Note: the PDK is modified. The flow below ran on IHP SG13G2 with a modified .lib file, in which the cells' delays, pin capacitances and power were randomly rescaled. The results are therefore not those of the original IHP SG13G2. The other PDK files (.lef, .gds, wire RC) are unchanged.

[config.mk]
export PLATFORM = ihp-sg13g2
export DESIGN_NAME = mem_arbiter
export DESIGN_NICKNAME = d
export VERILOG_FILES = /design/src/rtl/mem_arbiter.sv
export SDC_FILE = /design/constraint.sdc
export NUM_CORES = 1
export LEC_CHECK = 0
export ABC_CLOCK_PERIOD_IN_PS = 1000
export BUFFER_PORTS_ARGS = -buffer_cell sg13g2_buf_2
export CAP_MARGIN = 40
export CELL_PAD_IN_SITES_DETAIL_PLACEMENT = 2
export CELL_PAD_IN_SITES_GLOBAL_PLACEMENT = 2
export CORE_AREA = 24 24 180 168
export DETAILED_ROUTE_END_ITERATION = 8
export DIE_AREA = 0 0 204 192
export LIB_FILES = /design/modified/sg13g2_stdcell_typ_1p20V_25C.lib
export PLACE_DENSITY_LB_ADDON = 0.1
export SYNTH_ARGS = -nofsm -noshare
export SYNTH_HDL_FRONTEND = slang
export SYNTH_SLANG_ARGS = --single-unit
[constraint.sdc]
create_clock -name clk -period 1 [get_ports clk]
set_input_delay 0.05 -clock clk [delete_from_list [all_inputs] [get_ports clk]]
set_output_delay 0.05 -clock clk [all_outputs]
set_load 0.01 [all_outputs]
[src/rtl/mem_arbiter.sv]
// Shares one fixed-latency memory port between instruction fetch and data access,
// alternating winners under contention and pulsing a one-cycle valid on completion.
module mem_arbiter #(
  parameter int ADDR_W  = 16,
  parameter int DATA_W  = 16,
  parameter int MEM_LAT = 4
) (
  input  logic              clk,
  input  logic              rst_n,
  input  logic              hlt,
  input  logic              if_req,
  input  logic [ADDR_W-1:0] if_addr,
  output logic [DATA_W-1:0] if_rdata,
  output logic              if_valid,
  output logic              if_stall,
  input  logic              d_req,
  input  logic              d_wr,
  input  logic [ADDR_W-1:0] d_addr,
  input  logic [DATA_W-1:0] d_wdata,
  output logic [DATA_W-1:0] d_rdata,
  output logic              d_valid,
  output logic              d_stall,
  output logic              mem_en,
  output logic              mem_wr,
  output logic [ADDR_W-1:0] mem_addr,
  output logic [DATA_W-1:0] mem_wdata,
  input  logic [DATA_W-1:0] mem_rdata,
  output logic              busy
);

  // state | meaning
  // IDLE  | sample requests, grant at most one
  // ISSUE | mem_en high for one cycle, load wait counter
  // WAIT  | count MEM_LAT cycles, capture mem_rdata on the last one
  // DONE  | owner's valid pulse, then back to IDLE
  typedef enum logic [1:0] {IDLE, ISSUE, WAIT, DONE} state_t;

  localparam int CNT_W = $clog2(MEM_LAT + 1);

  state_t            state_q, state_d;
  logic [CNT_W-1:0]  cnt_q, cnt_d;
  logic              pri_q, pri_d;
  logic              own_i_q, own_i_d;
  logic              mem_en_q, mem_en_d;
  logic              mem_wr_q, mem_wr_d;
  logic [ADDR_W-1:0] mem_addr_q, mem_addr_d;
  logic [DATA_W-1:0] mem_wdata_q, mem_wdata_d;
  logic [DATA_W-1:0] if_rdata_q, if_rdata_d;
  logic [DATA_W-1:0] d_rdata_q, d_rdata_d;
  logic              if_valid_q, if_valid_d;
  logic              d_valid_q, d_valid_d;

  logic elig_d, elig_i, pick_i;

  assign elig_d = d_req;
  assign elig_i = if_req & ~hlt;

  // pri_q names the port that wins the next contended grant (0 = data, 1 = fetch)
  always_comb begin
    state_d     = state_q;
    cnt_d       = cnt_q;
    pri_d       = pri_q;
    own_i_d     = own_i_q;
    mem_en_d    = 1'b0;
    mem_wr_d    = mem_wr_q;
    mem_addr_d  = mem_addr_q;
    mem_wdata_d = mem_wdata_q;
    if_rdata_d  = if_rdata_q;
    d_rdata_d   = d_rdata_q;
    if_valid_d  = 1'b0;
    d_valid_d   = 1'b0;
    pick_i      = 1'b0;
    case (state_q)
      IDLE: begin
        if (elig_d | elig_i) begin
          pick_i     = elig_i & (~elig_d | pri_q);
          if (elig_d & elig_i) pri_d = ~pri_q;
          own_i_d    = pick_i;
          mem_addr_d = pick_i ? if_addr : d_addr;
          mem_wr_d   = ~pick_i & d_wr;
          if (!pick_i) mem_wdata_d = d_wdata;
          mem_en_d   = 1'b1;
          state_d    = ISSUE;
        end
      end
      ISSUE: begin
        cnt_d   = CNT_W'(MEM_LAT);
        state_d = WAIT;
      end
      WAIT: begin
        if (cnt_q == CNT_W'(1)) begin
          cnt_d   = '0;
          state_d = DONE;
          if (own_i_q) if_rdata_d = mem_rdata;
          else if (!mem_wr_q) d_rdata_d = mem_rdata;
          if_valid_d = own_i_q;
          d_valid_d  = ~own_i_q;
        end else begin
          cnt_d = cnt_q - CNT_W'(1);
        end
      end
      DONE: state_d = IDLE;
      default: state_d = IDLE;
    endcase
  end

  always_ff @(posedge clk) begin
    if (!rst_n) begin
      state_q     <= IDLE;
      cnt_q       <= '0;
      pri_q       <= 1'b0;
      own_i_q     <= 1'b0;
      mem_en_q    <= 1'b0;
      mem_wr_q    <= 1'b0;
      mem_addr_q  <= '0;
      mem_wdata_q <= '0;
      if_rdata_q  <= '0;
      d_rdata_q   <= '0;
      if_valid_q  <= 1'b0;
      d_valid_q   <= 1'b0;
    end else begin
      state_q     <= state_d;
      cnt_q       <= cnt_d;
      pri_q       <= pri_d;
      own_i_q     <= own_i_d;
      mem_en_q    <= mem_en_d;
      mem_wr_q    <= mem_wr_d;
      mem_addr_q  <= mem_addr_d;
      mem_wdata_q <= mem_wdata_d;
      if_rdata_q  <= if_rdata_d;
      d_rdata_q   <= d_rdata_d;
      if_valid_q  <= if_valid_d;
      d_valid_q   <= d_valid_d;
    end
  end

  assign mem_en    = mem_en_q;
  assign mem_wr    = mem_wr_q;
  assign mem_addr  = mem_addr_q;
  assign mem_wdata = mem_wdata_q;
  assign if_rdata  = if_rdata_q;
  assign d_rdata   = d_rdata_q;
  assign if_valid  = if_valid_q;
  assign d_valid   = d_valid_q;
  assign if_stall  = if_req & ~if_valid_q;
  assign d_stall   = d_req & ~d_valid_q;
  assign busy      = (state_q != IDLE);

endmodule

[ihp-sg13g2_excerpts/config.mk]
# Some lines of ihp-sg13g2/config.mk
# The design's config.mk overrides what is set with ?=.
export DONT_USE_CELLS += \
sg13g2_lgcp_1 \
sg13g2_sighold \
sg13g2_slgcp_1 \
sg13g2_dfrbp_2
export MIN_ROUTING_LAYER    ?= Metal2
export MAX_ROUTING_LAYER    ?= Metal5
[ihp-sg13g2_excerpts/tech.lef]
# Some lines of ihp-sg13g2/lef/sg13g2_tech.lef
LAYER Metal2
  TYPE ROUTING ;
  DIRECTION VERTICAL ;
  PITCH 0.48 ;
  WIDTH 0.20 ;
END Metal2
LAYER Metal3
  TYPE ROUTING ;
  DIRECTION HORIZONTAL ;
  PITCH 0.42 ;
  WIDTH 0.20 ;
END Metal3
LAYER Metal4
  TYPE ROUTING ;
  DIRECTION VERTICAL ;
  PITCH 0.48 ;
  WIDTH 0.20 ;
END Metal4
LAYER Metal5
  TYPE ROUTING ;
  DIRECTION HORIZONTAL ;
  PITCH 0.42 ;
  WIDTH 0.20 ;
END Metal5
# Some lines of ihp-sg13g2/lef/sg13g2_stdcell.lef
SITE CoreSite
  CLASS CORE ;
  SIZE 0.48 BY 3.78 ;
END CoreSite
[ihp-sg13g2_excerpts/setRC.tcl]
# Some lines of ihp-sg13g2/setRC.tcl
# Resistance in kohm and capacitance in pF, per um of wire. Final timing uses extracted values instead.
set_layer_rc -layer Metal2 -resistance 2.53519E-03 -capacitance 1.69121E-04
set_layer_rc -layer Metal3 -resistance 1.54329E-03 -capacitance 1.82832E-04
set_layer_rc -layer Metal4 -resistance 6.31424E-04 -capacitance 1.66454E-04
set_layer_rc -layer Metal5 -resistance 6.84051E-04 -capacitance 8.57431E-05
set_wire_rc -signal -resistance 2.07259E-03 -capacitance 1.73072E-04
set_wire_rc -clock -resistance 2.48603E-03 -capacitance 1.44812E-04
[ihp-sg13g2_excerpts/modified/cells.lib]
/* modified .lib: these are not the original PDK's values */
/* Excerpt of the modified library that the flow read. Cells: for some kinds of gate, the type with
   the most instances after synthesis (run 1). Some cells of the worst setup path after layout (run
   1) are included. Delay tables are given for some arcs of that path, cut to the rows and columns
   near its slews and loads. The other tables are samples, cut to their first index points.
   Everything else is left out. */
/* /design/modified/sg13g2_stdcell_typ_1p20V_25C.lib (modified) */
library (sg13g2_stdcell_typ_1p20V_25C) {
  delay_model : table_lookup;
  capacitive_load_unit (1,pf);
  leakage_power_unit : "1pW";
  time_unit : "1ns";
  voltage_unit : "1V";
  input_threshold_pct_fall : 50;
  input_threshold_pct_rise : 50;
  nom_voltage : 1.2;
  output_threshold_pct_fall : 50;
  output_threshold_pct_rise : 50;
  slew_lower_threshold_pct_fall : 20;
  slew_lower_threshold_pct_rise : 20;
  slew_upper_threshold_pct_fall : 80;
  slew_upper_threshold_pct_rise : 80;
  power_lut_template (POWER_7x7ds1) {
    variable_1 : input_transition_time;
    variable_2 : total_output_net_capacitance;
  }
  lu_table_template (TIMING_DELAY_7x7ds1) {
    variable_1 : input_net_transition;
    variable_2 : total_output_net_capacitance;
  }
  power_lut_template (passive_POWER_7x1ds1) {
    variable_1 : input_transition_time;
  }
  cell (sg13g2_a21oi_1) {
    area : 9.072;
    cell_leakage_power : 278.179;
    pin (Y) {
      direction : "output";
      function : "!((A1*A2)+B1)";
      max_capacitance : 0.3;
      timing () {
        related_pin : "A2";
        timing_sense : negative_unate;
        timing_type : combinational;
        cell_rise (TIMING_DELAY_7x7ds1) {
          index_1 ("0.0186, 0.0966");
          index_2 ("0.001, 0.0234");
          values ( \
            "0.0681324, 0.231199", \
            "0.103074, 0.27235" \
          );
        }
      }
      internal_power () {
        related_pin : "B1";
        rise_power (POWER_7x7ds1) {
          index_1 ("0.0186, 0.0966");
          index_2 ("0.001, 0.0234");
          values ( \
            "0.00194021, 0.00232732", \
            "0.00188878, 0.00211201" \
          );
        }
      }
    }
    pin (A1) {
      direction : "input";
      capacitance : 0.00295364;
    }
    pin (A2) {
      direction : "input";
      capacitance : 0.0029885;
    }
    pin (B1) {
      direction : "input";
      capacitance : 0.00282072;
    }
  }
  cell (sg13g2_and2_1) {
    area : 9.072;
    cell_leakage_power : 338.521;
    pin (X) {
      direction : "output";
      function : "(A*B)";
      max_capacitance : 0.3;
      timing () {
        related_pin : "A";
        timing_sense : positive_unate;
        timing_type : combinational;
        cell_rise (TIMING_DELAY_7x7ds1) {
          index_1 ("0.0186, 0.0966");
          index_2 ("0.001, 0.0234");
          values ( \
            "0.0709383, 0.144538", \
            "0.105381, 0.180022" \
          );
        }
      }
    }
    pin (A) {
      direction : "input";
      capacitance : 0.00216118;
    }
    pin (B) {
      direction : "input";
      capacitance : 0.0021557;
    }
  }
  cell (sg13g2_buf_1) {
    area : 7.2576;
    cell_leakage_power : 261.451;
    pin (X) {
      direction : "output";
      function : "A";
      max_capacitance : 0.3;
    }
    pin (A) {
      direction : "input";
      capacitance : 0.00226339;
    }
  }
  cell (sg13g2_buf_8) {
    area : 23.5872;
    pin (X) {
      direction : "output";
      function : "A";
      max_capacitance : 2.4;
      timing () {
        related_pin : "A";
        timing_sense : positive_unate;
        timing_type : combinational;
        cell_rise (TIMING_DELAY_7x7ds1) {
          index_1 ("0.0186, 0.0966, 0.174");
          index_2 ("0.001, 0.1872");
          values ( \
            "0.0703967, 0.162176", \
            "0.118035, 0.211296", \
            "0.149028, 0.244763" \
          );
        }
      }
    }
    pin (A) {
      direction : "input";
      capacitance : 0.00856578;
    }
  }
  cell (sg13g2_dfrbpq_1) {
    area : 48.9888;
    cell_leakage_power : 908.718;
    pin (Q) {
      direction : "output";
      function : "IQ";
      max_capacitance : 0.3;
    }
    pin (CLK) {
      direction : "input";
      capacitance : 0.00199417;
      internal_power () {
        rise_power (passive_POWER_7x1ds1) {
          index_1 ("0.0186, 0.0966");
          values ( \
            "0.0145818, 0.0140719" \
          );
        }
      }
    }
    pin (D) {
      direction : "input";
      capacitance : 0.00102213;
    }
    pin (RESET_B) {
      direction : "input";
      capacitance : 0.0036624;
    }
    ff (IQ,IQN) {
      clear : "RESET_B'";
      clocked_on : "CLK";
      next_state : "D";
    }
  }
  cell (sg13g2_dfrbpq_2) {
    area : 50.8032;
    pin (Q) {
      direction : "output";
      function : "IQ";
      max_capacitance : 0.6;
      timing () {
        related_pin : "CLK";
        timing_sense : non_unate;
        timing_type : rising_edge;
        cell_fall (TIMING_DELAY_7x7ds1) {
          index_1 ("0.0186, 0.0966");
          index_2 ("0.001, 0.0468");
          values ( \
            "0.228511, 0.313962", \
            "0.279991, 0.365343" \
          );
        }
      }
    }
    pin (CLK) {
      direction : "input";
      capacitance : 0.00200092;
    }
    pin (D) {
      direction : "input";
      capacitance : 0.00102476;
    }
    pin (RESET_B) {
      direction : "input";
      capacitance : 0.00369412;
    }
    ff (IQ,IQN) {
      clear : "RESET_B'";
      clocked_on : "CLK";
      next_state : "D";
    }
  }
  cell (sg13g2_inv_1) {
    area : 5.4432;
    cell_leakage_power : 85.6844;
    pin (Y) {
      direction : "output";
      function : "!(A)";
      max_capacitance : 0.3;
      timing () {
        related_pin : "A";
        timing_sense : negative_unate;
        timing_type : combinational;
        cell_rise (TIMING_DELAY_7x7ds1) {
          index_1 ("0.0186, 0.0966");
          index_2 ("0.001, 0.0234");
          values ( \
            "0.020976, 0.0865948", \
            "0.0406301, 0.129927" \
          );
        }
      }
    }
    pin (A) {
      direction : "input";
      capacitance : 0.0028101;
    }
  }
  cell (sg13g2_mux2_1) {
    area : 18.144;
    cell_leakage_power : 298.07;
    pin (X) {
      direction : "output";
      function : "(!S*A0)+(S*A1)";
      max_capacitance : 0.3;
      timing () {
        related_pin : "A0";
        timing_sense : positive_unate;
        timing_type : combinational;
        cell_rise (TIMING_DELAY_7x7ds1) {
          index_1 ("0.0186, 0.0966");
          index_2 ("0.001, 0.0234, 0.039");
          values ( \
            "0.068431, 0.1296, 0.168049", \
            "0.0991918, 0.160649, 0.199182" \
          );
        }
      }
    }
    pin (A0) {
      direction : "input";
      capacitance : 0.00191858;
    }
    pin (A1) {
      direction : "input";
      capacitance : 0.00199038;
    }
    pin (S) {
      direction : "input";
      capacitance : 0.00348471;
    }
  }
  cell (sg13g2_nand2_1) {
    area : 7.2576;
    cell_leakage_power : 177.115;
    pin (Y) {
      direction : "output";
      function : "!(A*B)";
      max_capacitance : 0.3;
      timing () {
        related_pin : "B";
        timing_sense : negative_unate;
        timing_type : combinational;
        cell_fall (TIMING_DELAY_7x7ds1) {
          index_1 ("0.0186, 0.0966");
          index_2 ("0.001, 0.0234");
          values ( \
            "0.0343597, 0.125612", \
            "0.0585005, 0.161759" \
          );
        }
      }
      internal_power () {
        related_pin : "B";
        rise_power (POWER_7x7ds1) {
          index_1 ("0.0186, 0.0966, 0.174");
          index_2 ("0.001, 0.0234");
          values ( \
            "0.00262787, 0.00282663", \
            "0.00242235, 0.00264324", \
            "0.00257908, 0.00256016" \
          );
        }
      }
    }
    pin (A) {
      direction : "input";
      capacitance : 0.00219331;
    }
    pin (B) {
      direction : "input";
      capacitance : 0.00226337;
    }
  }
  cell (sg13g2_nor2_1) {
    area : 7.2576;
    cell_leakage_power : 145.945;
    pin (Y) {
      direction : "output";
      function : "!(A+B)";
      max_capacitance : 0.3;
    }
    pin (A) {
      direction : "input";
      capacitance : 0.00304068;
    }
    pin (B) {
      direction : "input";
      capacitance : 0.00291906;
    }
  }
  cell (sg13g2_nor4_2) {
    area : 21.7728;
    pin (Y) {
      direction : "output";
      function : "!(A+B+C+D)";
      max_capacitance : 0.6;
      timing () {
        related_pin : "B";
        timing_sense : negative_unate;
        timing_type : combinational;
        cell_rise (TIMING_DELAY_7x7ds1) {
          index_1 ("0.0966, 0.174");
          index_2 ("0.001, 0.0468");
          values ( \
            "0.105418, 0.326326", \
            "0.118627, 0.343314" \
          );
        }
      }
    }
    pin (A) {
      direction : "input";
      capacitance : 0.00575888;
    }
    pin (B) {
      direction : "input";
      capacitance : 0.00571716;
    }
    pin (C) {
      direction : "input";
      capacitance : 0.00567206;
    }
    pin (D) {
      direction : "input";
      capacitance : 0.00553397;
    }
  }
  cell (sg13g2_o21ai_1) {
    area : 9.072;
    cell_leakage_power : 316.6;
    pin (Y) {
      direction : "output";
      function : "!((A1+A2)*B1)";
      max_capacitance : 0.3;
      timing () {
        related_pin : "A1";
        timing_sense : negative_unate;
        timing_type : combinational;
        cell_rise (TIMING_DELAY_7x7ds1) {
          index_1 ("0.0186, 0.0966");
          index_2 ("0.001, 0.0234");
          values ( \
            "0.0922413, 0.308605", \
            "0.131581, 0.353324" \
          );
        }
      }
    }
    pin (A1) {
      direction : "input";
      capacitance : 0.0028321;
    }
    pin (A2) {
      direction : "input";
      capacitance : 0.0028061;
    }
    pin (B1) {
      direction : "input";
      capacitance : 0.00269609;
    }
  }
  cell (sg13g2_or3_1) {
    area : 12.7008;
    cell_leakage_power : 153.623;
    pin (X) {
      direction : "output";
      function : "(A+B+C)";
      max_capacitance : 0.3;
      timing () {
        related_pin : "A";
        timing_sense : positive_unate;
        timing_type : combinational;
        cell_rise (TIMING_DELAY_7x7ds1) {
          index_1 ("0.0186, 0.0966, 0.174");
          index_2 ("0.001, 0.0234, 0.039");
          values ( \
            "0.0593919, 0.121621, 0.161834", \
            "0.0970066, 0.159599, 0.199775", \
            "0.12258, 0.186177, 0.226318" \
          );
        }
      }
    }
    pin (A) {
      direction : "input";
      capacitance : 0.00191973;
    }
    pin (B) {
      direction : "input";
      capacitance : 0.00187045;
    }
    pin (C) {
      direction : "input";
      capacitance : 0.00177828;
    }
  }
  cell (sg13g2_tiehi) {
    area : 7.2576;
    cell_leakage_power : 83.0345;
    pin (L_HI) {
      direction : "output";
      function : "1";
    }
  }
  cell (sg13g2_xnor2_1) {
    area : 14.5152;
    cell_leakage_power : 438.226;
    pin (Y) {
      direction : "output";
      function : "!(A^B)";
      max_capacitance : 0.3;
      timing () {
        related_pin : "A";
        timing_sense : non_unate;
        timing_type : combinational;
        cell_rise (TIMING_DELAY_7x7ds1) {
          index_1 ("0.0186, 0.0966");
          index_2 ("0.001, 0.0234");
          values ( \
            "0.0543961, 0.186415", \
            "0.0819378, 0.218583" \
          );
        }
      }
    }
    pin (A) {
      direction : "input";
      capacitance : 0.00489096;
    }
    pin (B) {
      direction : "input";
      capacitance : 0.00442683;
    }
  }
}
(results with the modified .lib)
* Word level (Yosys, flattened, before mapping) *
Cells that the tools add are included.

word-level totals
  register bits after elaboration = 75
  bits in latches = 0
  bits in writable memories = 0
  ROM bits = 0
  input bits = 70
  output and inout port bits = 71
  logic and storage cells = 53
  memories kept = 0

operators by class
  add/sub/neg operators = 1
  $mul = 0
  div/mod/pow operators = 0
  $lt $le $gt $ge = 0
  eq/ne operators = 6
  shift-type cells = 0
  mux-type cells = 7
  bitwise operators = 16
  reduce and logical (&&, ||, !) cells = 11

operator list
  operator                                                               count
  16-bit 2-to-1 mux                                                      1
  3-bit AND reduction                                                    4
  1-bit inverter                                                         8
  2-bit one-hot mux with 4 select lines                                  1
  1-bit AND                                                              6
  3-bit one-hot mux with 2 select lines                                  1
  2-bit AND reduction                                                    3
  2-bit equality test, second input constant                             2
  2-bit 2-to-1 mux                                                       2
  2-bit != test, second input constant                                   2
  4-bit AND reduction                                                    1
  2-bit nonzero test                                                     2
  3-bit by 1-bit equality test with 1-bit output, second input constant  1
  3-bit 2-to-1 mux                                                       1
  3-bit by 1-bit subtractor with 3-bit output, second input constant     1
  2-bit by 1-bit equality test with 1-bit output, second input constant  1
  2-bit zero test                                                        1
  1-bit OR                                                               2
  1-bit 2-to-1 mux                                                       1

* Depth between registers and ports, before layout *
Gate-level depths: netlist (run 1).

  depth in word-level cells = 5
  mapped depth = 7
  mapped depth without buffers = 5

* Worst setup path before layout (run 1) *
OpenSTA, ideal clock, no wires.

  path kind = flip-flop to flip-flop
  from = reg state_q[1]
  to = reg mem_wr_q (netlist: mem_wr)
  setup time = 0.180 ns
  arrival time = 0.958 ns
  required time = 0.820 ns
  setup slack = -0.137 ns
  cell stages (with the launch flop) = 8
  buffers on the path = 2
  cell sequence = dfrbpq_1 -> buf_8 -> nor2_2 -> inv_2 -> a21oi_2 -> buf_8 -> nand3_1 -> a21oi_1

on the way
  cells in the longest elaborated chain, start to end = 2

ends and longest elaborated chain
  what                           line  source
  start, declared                40    state_t state_q, state_d;
  start signal, assigned         122   state_q <= state_d;
  2-bit zero test                73    case (state_q)
  2-bit AND reduction (no line)  n/a
  end signal, assigned           127   mem_wr_q <= mem_wr_d;
  end, declared                  45    logic mem_wr_q, mem_wr_d;

No other way between the ends.
A chain may end at the register's enable or synchronous reset.

* Final worst setup path (run 1) *
  from = reg cnt_q[1]
  to = reg if_rdata_q[7] (netlist: if_rdata[7])

on the way
  cells in the longest elaborated chain, start to end = 2

ends and longest elaborated chain
  what                                            line  source
  start, declared                                 41    logic [CNT_W-1:0] cnt_q, cnt_d;
  start signal, assigned                          123   cnt_q <= cnt_d;
  3-bit by 1-bit equality test with 1-bit output  91    if (cnt_q == CNT_W'(1)) begin
  3-bit AND reduction (no line)                   n/a
  end signal, assigned                            130   if_rdata_q <= if_rdata_d;
  end, declared                                   48    logic [DATA_W-1:0] if_rdata_q, if_rdata_d;

No other way between the ends.

* Cells and area after synthesis (run 1), for the excerpt's cell types *
instances and area
  cell                           count  area (um^2)
  dfrbpq_1                       75     3674.2
  nand2_1                        53     384.7
  a21oi_1                        50     453.6
  o21ai_1                        36     326.6
  and2_1                         18     163.3
  mux2_1                         17     308.4
  buf_1                          12     87.1
  nor2_1                         7      50.8
  xnor2_1                        3      43.5
  inv_1                          3      16.3
  buf_8                          2      47.2
  nor4_2                         1      21.8
  or3_1                          1      12.7
  tiehi                          1      7.3
  types not in the excerpt (13)  67     649.5
  all cells                      346    6246.9

* Cell delays on the worst setup path of the routed design (run 1) *
Loads are pin plus wire capacitance. Wire resistance can move a delay away from a plain table lookup.

start of the path
  path kind = flip-flop to flip-flop
  clock arrival at the launching flip-flop = 0.3859 ns

arc by arc
  cell      pins      transitions   wire delay to the input (ns)  input slew (ns)  load capacitance (pF)  arc delay (ns)
  dfrbpq_2  CLK to Q  rise to fall  0.0000                        0.0356           0.0139                 0.2638
  nand3b_1  A_N to Y  fall to fall  0.0002                        0.0472           0.0150                 0.1705
  nor4_2    B to Y    fall to rise  0.0002                        0.1442           0.0149                 0.1814
  buf_8     A to X    rise to rise  0.0003                        0.1470           0.0396                 0.1577
  buf_16    A to X    rise to rise  0.0006                        0.0472           0.0667                 0.1037
  buf_8     A to X    rise to rise  0.0018                        0.0386           0.0078                 0.0860
  nand2_1   B to Y    rise to fall  0.0001                        0.0234           0.0045                 0.0503
  a21oi_1   A2 to Y   fall to rise  0.0000                        0.0402           0.0029                 0.0918

end of the path
  arrival time = 1.4944 ns
  required time = 1.2052 ns
  setup slack = -0.2892 ns

(results with the modified .lib)
==> impl_metrics.tcl, run 1 <==
set metrics [dict create \
    min_to "mem_addr[13]" \
    fp.dieW_microns 204 \
    critical_path_class "reg2reg" \
    viasPerCell 5.00 \
    taps 0 \
    clk_latency_ns 0.39 \
    drtIter0Drc 129 \
    grt_pass1_wl_microns 30400 \
    io_buffers 140 \
    htreeDepth 4 \
    peakVddDrop_mv 12.3 \
    drive_gt1_share_pct 37.8 \
    cp-end-kind "register" \
    period_needed_ns 1.29 \
    routed_wl_microns 20200 \
    yosysTopAreaCell "dfrbpq_1" \
    worst_path_most_repeated_cell "buf_8" \
    clk_path_buf_depth 2 \
    r2r-end "if_rdata[7]" \
    hold_path_depth 4 \
    finalCritPeriodShare_pct 129 \
    areaGrowthSynthToFinish_pct 80.2 \
    drcViolationCount 0 \
    grt_overflow 0 \
    worstMarginPinSlew_ns 0.223 \
    grt_pass1_vias 4132 \
    start_util_pct 28.6 \
    worst_setup_hold_path_clk_slew_ns 0.04 \
    post-route-util_pct 51.6 \
    r2r_cells 7 \
    clock_skew_ns 0.00348 \
    metal4_usage_pct 0 \
    cp.required_ns 1.21 \
    worst_path_largest_cell_delay_ns 0.26 \
    cp_slowest_cell "dfrbpq_2" \
    cts_tree "done" \
    powerDensity_nw_per_um2 907 \
    firstDrtPassIters 4 \
    design.final.nets 766 \
    hold_path_class "in2reg" \
    relSlewSlack_pct 91.1 \
    diodes 0 \
    vias 3548 \
    seq_area_sq_um 3680 \
    max_freq_mhz 776 \
    fill_cells 1317 \
    core-area_sq_um 21800 \
    critPathLaunchType "register" \
    status "finished, violations left" \
    grt_start_max_net_pins 17 \
    antenna_found_initial 0 \
    pin_count 141 \
    hold_viol 0 \
    dieArea_sq_um 39200 \
    rows 37 \
    maxSlewViolCount 0 \
    use_metal2_pct 18.5 \
    final_antenna_net_count 0 \
    numCtsBuffers 17 \
    grtUsagemetal3_pct 10.6 \
    r2r-start "cnt_q[1]" \
    dp_hpwl_microns 14600 \
    drv_fanout 1 \
    synth_flop_cell "dfrbpq_1" \
    min-delay-start "if_addr[13]" \
    rsz0062_at_grt "yes" \
    multiInputGateArea_sq_um 2560 \
    cts_sinks 75 \
    ys_types 27 \
    maxCapViolations 0 \
    leakagePower_nw 1220 \
    synth_area_sq_um 6250 \
    synth_seq_area_share_pct 58.8 \
    violations "max-fanout violations, negative setup slack" \
    yosys_warnings 1 \
    synth_seq_cells 75 \
    setup_viol 72 \
    crit_chain "nand3b_1 > nor4_2 > buf_8 > buf_16 > buf_8 > nand2_1 > a21oi_1" \
    avgSynthCellArea_sq_um 18.1 \
    r2r_slack_ns -0.29 \
    grt-busiest-layer "Metal2" \
    gp_congestion 0.551 \
    synthTopCellsByArea "dfrbpq_1, a21oi_1, nand2_1" \
    cts-root-buf "buf_8" \
    wl_per_cell_microns 28.4 \
    setup_ws_ns -0.289 \
    grt_use_total_pct 7.03 \
    die_h_microns 192 \
    crit_fanout 5 \
    whs_ns 0.0241 \
    synth_top_area_share_pct 58.8 \
    arrival_ns 1.49 \
    postSynthCellCount 346 \
]
[kinds of logic (layout without fill, tap and decap cells)]
group | Yosys count | count (layout) | synth area share (%)
buffers and inverters | 30 | 319 | 4.53
multiplexers | 17 | 17 | 4.94
flip-flops | 75 | 75 | 58.8
other | 1 | 75 | 0.116
XOR/XNOR | 3 | 3 | 0.697
AND/OR/NAND/NOR | 131 | 131 | 17.8
AO/OA/AOI/OAI | 89 | 89 | 13.1
[how the worst max path moves through the flow]
| stage | start | endpoint | slack [ns] | cells past startpoint |
|---|---|---|---|---|
| floorplan | state_q[1] | mem_addr[10] | -0.13 | 7 |
| global placement | if_req | mem_addr[6] | -0.20 | 6 |
| detailed placement | state_q[1] | if_rdata[14] | -0.38 | 7 |
| CTS | cnt_q[1] | d_rdata[13] | -0.22 | 6 |
| global route | state_q[1] | mem_addr[2] | -0.35 | 8 |
| finish | cnt_q[1] | if_rdata[7] | -0.29 | 7 |
[critical path, delay by kind of cell (launching register included)]
| kind | cells | cell delay (ns) |
|---|---|---|
| and+or+nand+nor | 3 | 0.40 |
| buffers and inverters | 3 | 0.35 |
| DFF | 1 | 0.26 |
| AOI/OAI and AO/OA | 1 | 0.09 |
[cells in the mapped netlist (2+ instances only)]
library cell	number
and2_1	18
xnor2_1	3
buf_8	2
nand3b_1	3
buf_2	9
nand2_1	53
nand2b_1	20
mux2_1	17
a21oi_1	50
buf_1	12
o21ai_1	36
nand3_1	19
nor2b_1	3
inv_1	3
buf_4	3
nor3_1	4
nor2_1	7
dfrbpq_1	75
[repair_timing]
| action | in CTS | in global routing |
|---|---|---|
| hold buffers | 64 | 0 |
| gates resized for setup | 63 | 36 |
| endpoints found under the setup margin | 71 | 76 |
| endpoints found under the hold margin | 65 | 0 |
| setup buffers | 16 | 5 |
| pin swaps | 29 | 22 |
[where the power goes]
part / internal (mW) / switching (mW) / total [mW]
sequential: 5.67 / 0.0724 / 5.74
clock: 2.33 / 0.980 / 3.31
combinational: 0.659 / 0.503 / 1.16
[layout make-up]
cell class | instances | share of cell area, %
Clock buffer | 32 | 7.62
Inverter | 4 | 0.210
Sequential cell | 75 | 32.7
Multi-Input combinational cell | 240 | 22.7
Timing Repair Buffer | 283 | 31.9
Tie cell | 75 | 4.84
[flip-flops by register name (all words and copies together) (netlist names)]
signal,flops
cnt_q,3
state_q,2
mem_addr,16
own_i_q,1
if_rdata,16
d_valid,1
mem_wdata,16
mem_en,1
pri_q,1
d_rdata,16
mem_wr,1
if_valid,1
[routing by layer]
layer,wire (microns),up-vias,share of wire [%]
Metal2,11800,1627,58
Metal5,0,-,0
Metal4,170,0,0.84
Metal1,-,1887,-
Metal3,8230,34,41
[cell usage in the layout (no fill, tap or decap), types with 20 or more instances in the layout]
master / instances
buf_2: 153
buf_16: 26
a21oi_2: 32
dfrbpq_1: 70
nand2b_1: 20
dlygate4sd3_1: 64
o21ai_1: 36
buf_1: 49
tiehi: 75
nand2_1: 34
[metrics by stage]
stage | cell area (sq um) | setup TNS, ns | setup slack, ns | std cells | power (mW)
final | 11300 | -13.89 | -0.289 | 709 | 10.2
after global routing | 11300 | -18.79 | -0.348 | 709 | 10.5
after CTS | 10900 | -11.90 | -0.222 | 708 | 10.2
after detailed placement | 8500 | -11.06 | -0.377 | 599 | 6.63
after global placement | 8490 | -7.90 | -0.202 | 598 | 6.60
after floorplan | 6910 | -4.47 | -0.128 | 420 | 6.26
Power figures use the tool's default switching activity.
==> run 2: changes to the inputs <==
Settings changed: CORE_AREA 24 24 180 168 to 30 30 186 174, DIE_AREA 0 0 204 192 to 0 0 216 204, SKIP_LAST_GASP set to 1.
(results with the modified .lib)
==> run 2 against run 1 <==
  * The run still ends with max-fanout violations, negative setup slack unresolved
  * Non-clock buffer count grew 1
  * Clock power is essentially flat
  * Combinational power grew 3%
  * Worst hold slack lost 0.0057 ns
  * Wire length shrank 0.43%
  * Power grew 0.20%
  * Maximum frequency grew 5.0%
  * Critical path depth shrank 1
  * Die area grew 13%
  * Global-route usage shrank 0.95 points
  * Critical path type unchanged
  * Critical endpoint is now if_rdata[3]
  * Highest routed layer unchanged
==> impl_metrics.tcl, run 2 (synthesis gave the netlist of run 1 again) <==
set metrics [dict create \
    io_buffers 140 \
    fill_cells 1405 \
    critical_path_class "reg2reg" \
    relSlewSlack_pct 91.3 \
    arrival_ns 1.44 \
    drv_fanout 1 \
    p_int_mw 8.71 \
    dp_hpwl_microns 15300 \
    mostFrequentLayoutCell "buf_2" \
    pwr-share-seq_pct 56.1 \
    grt_overflow 0 \
    grt_start_max_net_pins 17 \
    die_h_microns 204 \
    cp-end-kind "register" \
    hold_viol 0 \
    grt_pass1_wl_microns 29800 \
    clk_latency_ns 0.39 \
    diodes 0 \
    routed_wl_microns 20100 \
    wl_per_cell_microns 28.3 \
    fin_area_sq_um 11100 \
    final_antenna_net_count 0 \
    taps 0 \
    clk_path_buf_depth 2 \
    worst_setup_hold_path_clk_slew_ns 0.04 \
    clock_skew_ns 0.00656 \
    firstDrtPassIters 4 \
    setup_ws_ns -0.227 \
    grt_pass1_vias 3993 \
    cp_slowest_cell "dfrbpq_2" \
    areaGrowthSynthToFinish_pct 78.2 \
    numCtsBuffers 17 \
    gp_congestion 0.543 \
    route.layer.metal2.wl_microns 11900 \
    route.metal3.wl_microns 8090 \
    period_needed_ns 1.23 \
    antenna_found_initial 0 \
    viasPerCell 4.79 \
    peakVddDrop_mv 6.34 \
    max_freq_mhz 815 \
    rows 38 \
    cts_sinks 75 \
    fp.dieW_microns 216 \
    dp_slack_ns -0.216 \
    cts-root-buf "buf_8" \
    hold_path_class "in2reg" \
    drtIter0Drc 121 \
    core-area_sq_um 22300 \
    p_switching_mw 1.52 \
    cts_tree "done" \
    worst_path_largest_cell_delay_ns 0.29 \
    htreeDepth 4 \
    crit_fanout 7 \
    drive_gt1_share_pct 33.8 \
    combinationalPowerShare_pct 11.7 \
    maxCapViolations 0 \
    leakagePower_nw 1260 \
    design.final.nets 767 \
    grt_use_total_pct 6.09 \
    layout_common_cells "buf_2, tiehi, dfrbpq_1" \
    finalCritPeriodShare_pct 123 \
    violations "max-fanout violations, negative setup slack" \
    swShare_pct 14.9 \
    setup_viol 73 \
    status "finished, violations left" \
    wl_metal4_microns 97 \
    maxSlewViolCount 0 \
    placed_area_sq_um 8650 \
    start_util_pct 28.0 \
    dieArea_sq_um 44100 \
    rsz0062_at_grt "yes" \
    powerDensity_nw_per_um2 920 \
    cp.required_ns 1.21 \
    vias 3402 \
    crit_chain "nand3b_1 > nor4_2 > buf_8 > buf_2 > nand2b_1 > a21oi_2" \
    clockPowerShare_pct 32.2 \
    drcViolationCount 0 \
    pin_count 141 \
    critPathLaunchType "register" \
    power.total_mw 10.2 \
    worstMarginPinSlew_ns 0.219 \
]
## run 2: changes by cell type in the layout (fill, tap and decap cells not counted), sizes merged
cell,change
dlygate4sd3,+1
## run 2: worst paths after layout
path                                  from            to  slack, ns  cells after the start
worst max-delay path            state_q[1]   if_rdata[3]      -0.23                      6
worst min register to register  d_rdata[5]    d_rdata[5]       0.39                      2
worst min-delay path            d_addr[13]  mem_addr[13]       0.02                      3
worst max register to register  state_q[1]   if_rdata[3]      -0.23                      6
## run 2: critical path: cells and delay by family (launching register included)
family	cells	cell delay (ns)
AOI/OAI and AO/OA	1	0.07
DFF	1	0.29
and+or+nand+nor	3	0.39
buffers and inverters	2	0.31
## run 2: per-layer routing
layer	global-route usage, %	part of all wire, %	vias to the layer above
Metal1	-	-	1883
Metal2	15.9	59	1501
Metal3	9.15	40	18
Metal4	0.0691	0.48	0
Metal5	0	0	-
## run 2: repair_timing
item,in CTS,in global routing
setup endpoints to repair,64,76
hold buffers,65,0
gates cloned,0,0
setup buffers,8,7
endpoints found under the hold margin,65,0
pin swaps,21,18
resized for setup,29,34
## run 2: power by group through the flow
| stage | combinational (mW) | sequential [mW] | clock [mW] |
|---|---|---|---|
| 2_1_floorplan | 0.444 | 5.81 | 0 |
| 3_3_place_gp | 0.881 | 5.79 | 0 |
| 3_5_place_dp | 0.895 | 5.79 | 0 |
| 4_1_cts | 1.13 | 5.74 | 3.39 |
| 5_1_grt | 1.31 | 5.75 | 3.53 |
| 6_report | 1.20 | 5.74 | 3.30 |
## run 2: through the flow
step                hold WS [ns]  std cells  TNS (ns)  utilization, %
floorplan                  0.158        420     -4.47               -
global placement           0.259        602     -6.38            38.7
detailed placement         0.266        602     -7.98            38.7
CTS                      0.00768        706     -9.51            48.6
global route            0.000485        710    -17.69            49.8
finish                    0.0184        710    -11.96            49.8
## run 2: layout make-up
type	instances	area [sq um]	area share, %
Multi-Input combinational cell	240	2410	21.7
Inverter	4	23.6	0.212
Clock buffer	32	858	7.71
Tie cell	75	544	4.89
Sequential cell	75	3680	33.1
Timing Repair Buffer	284	3610	32.4
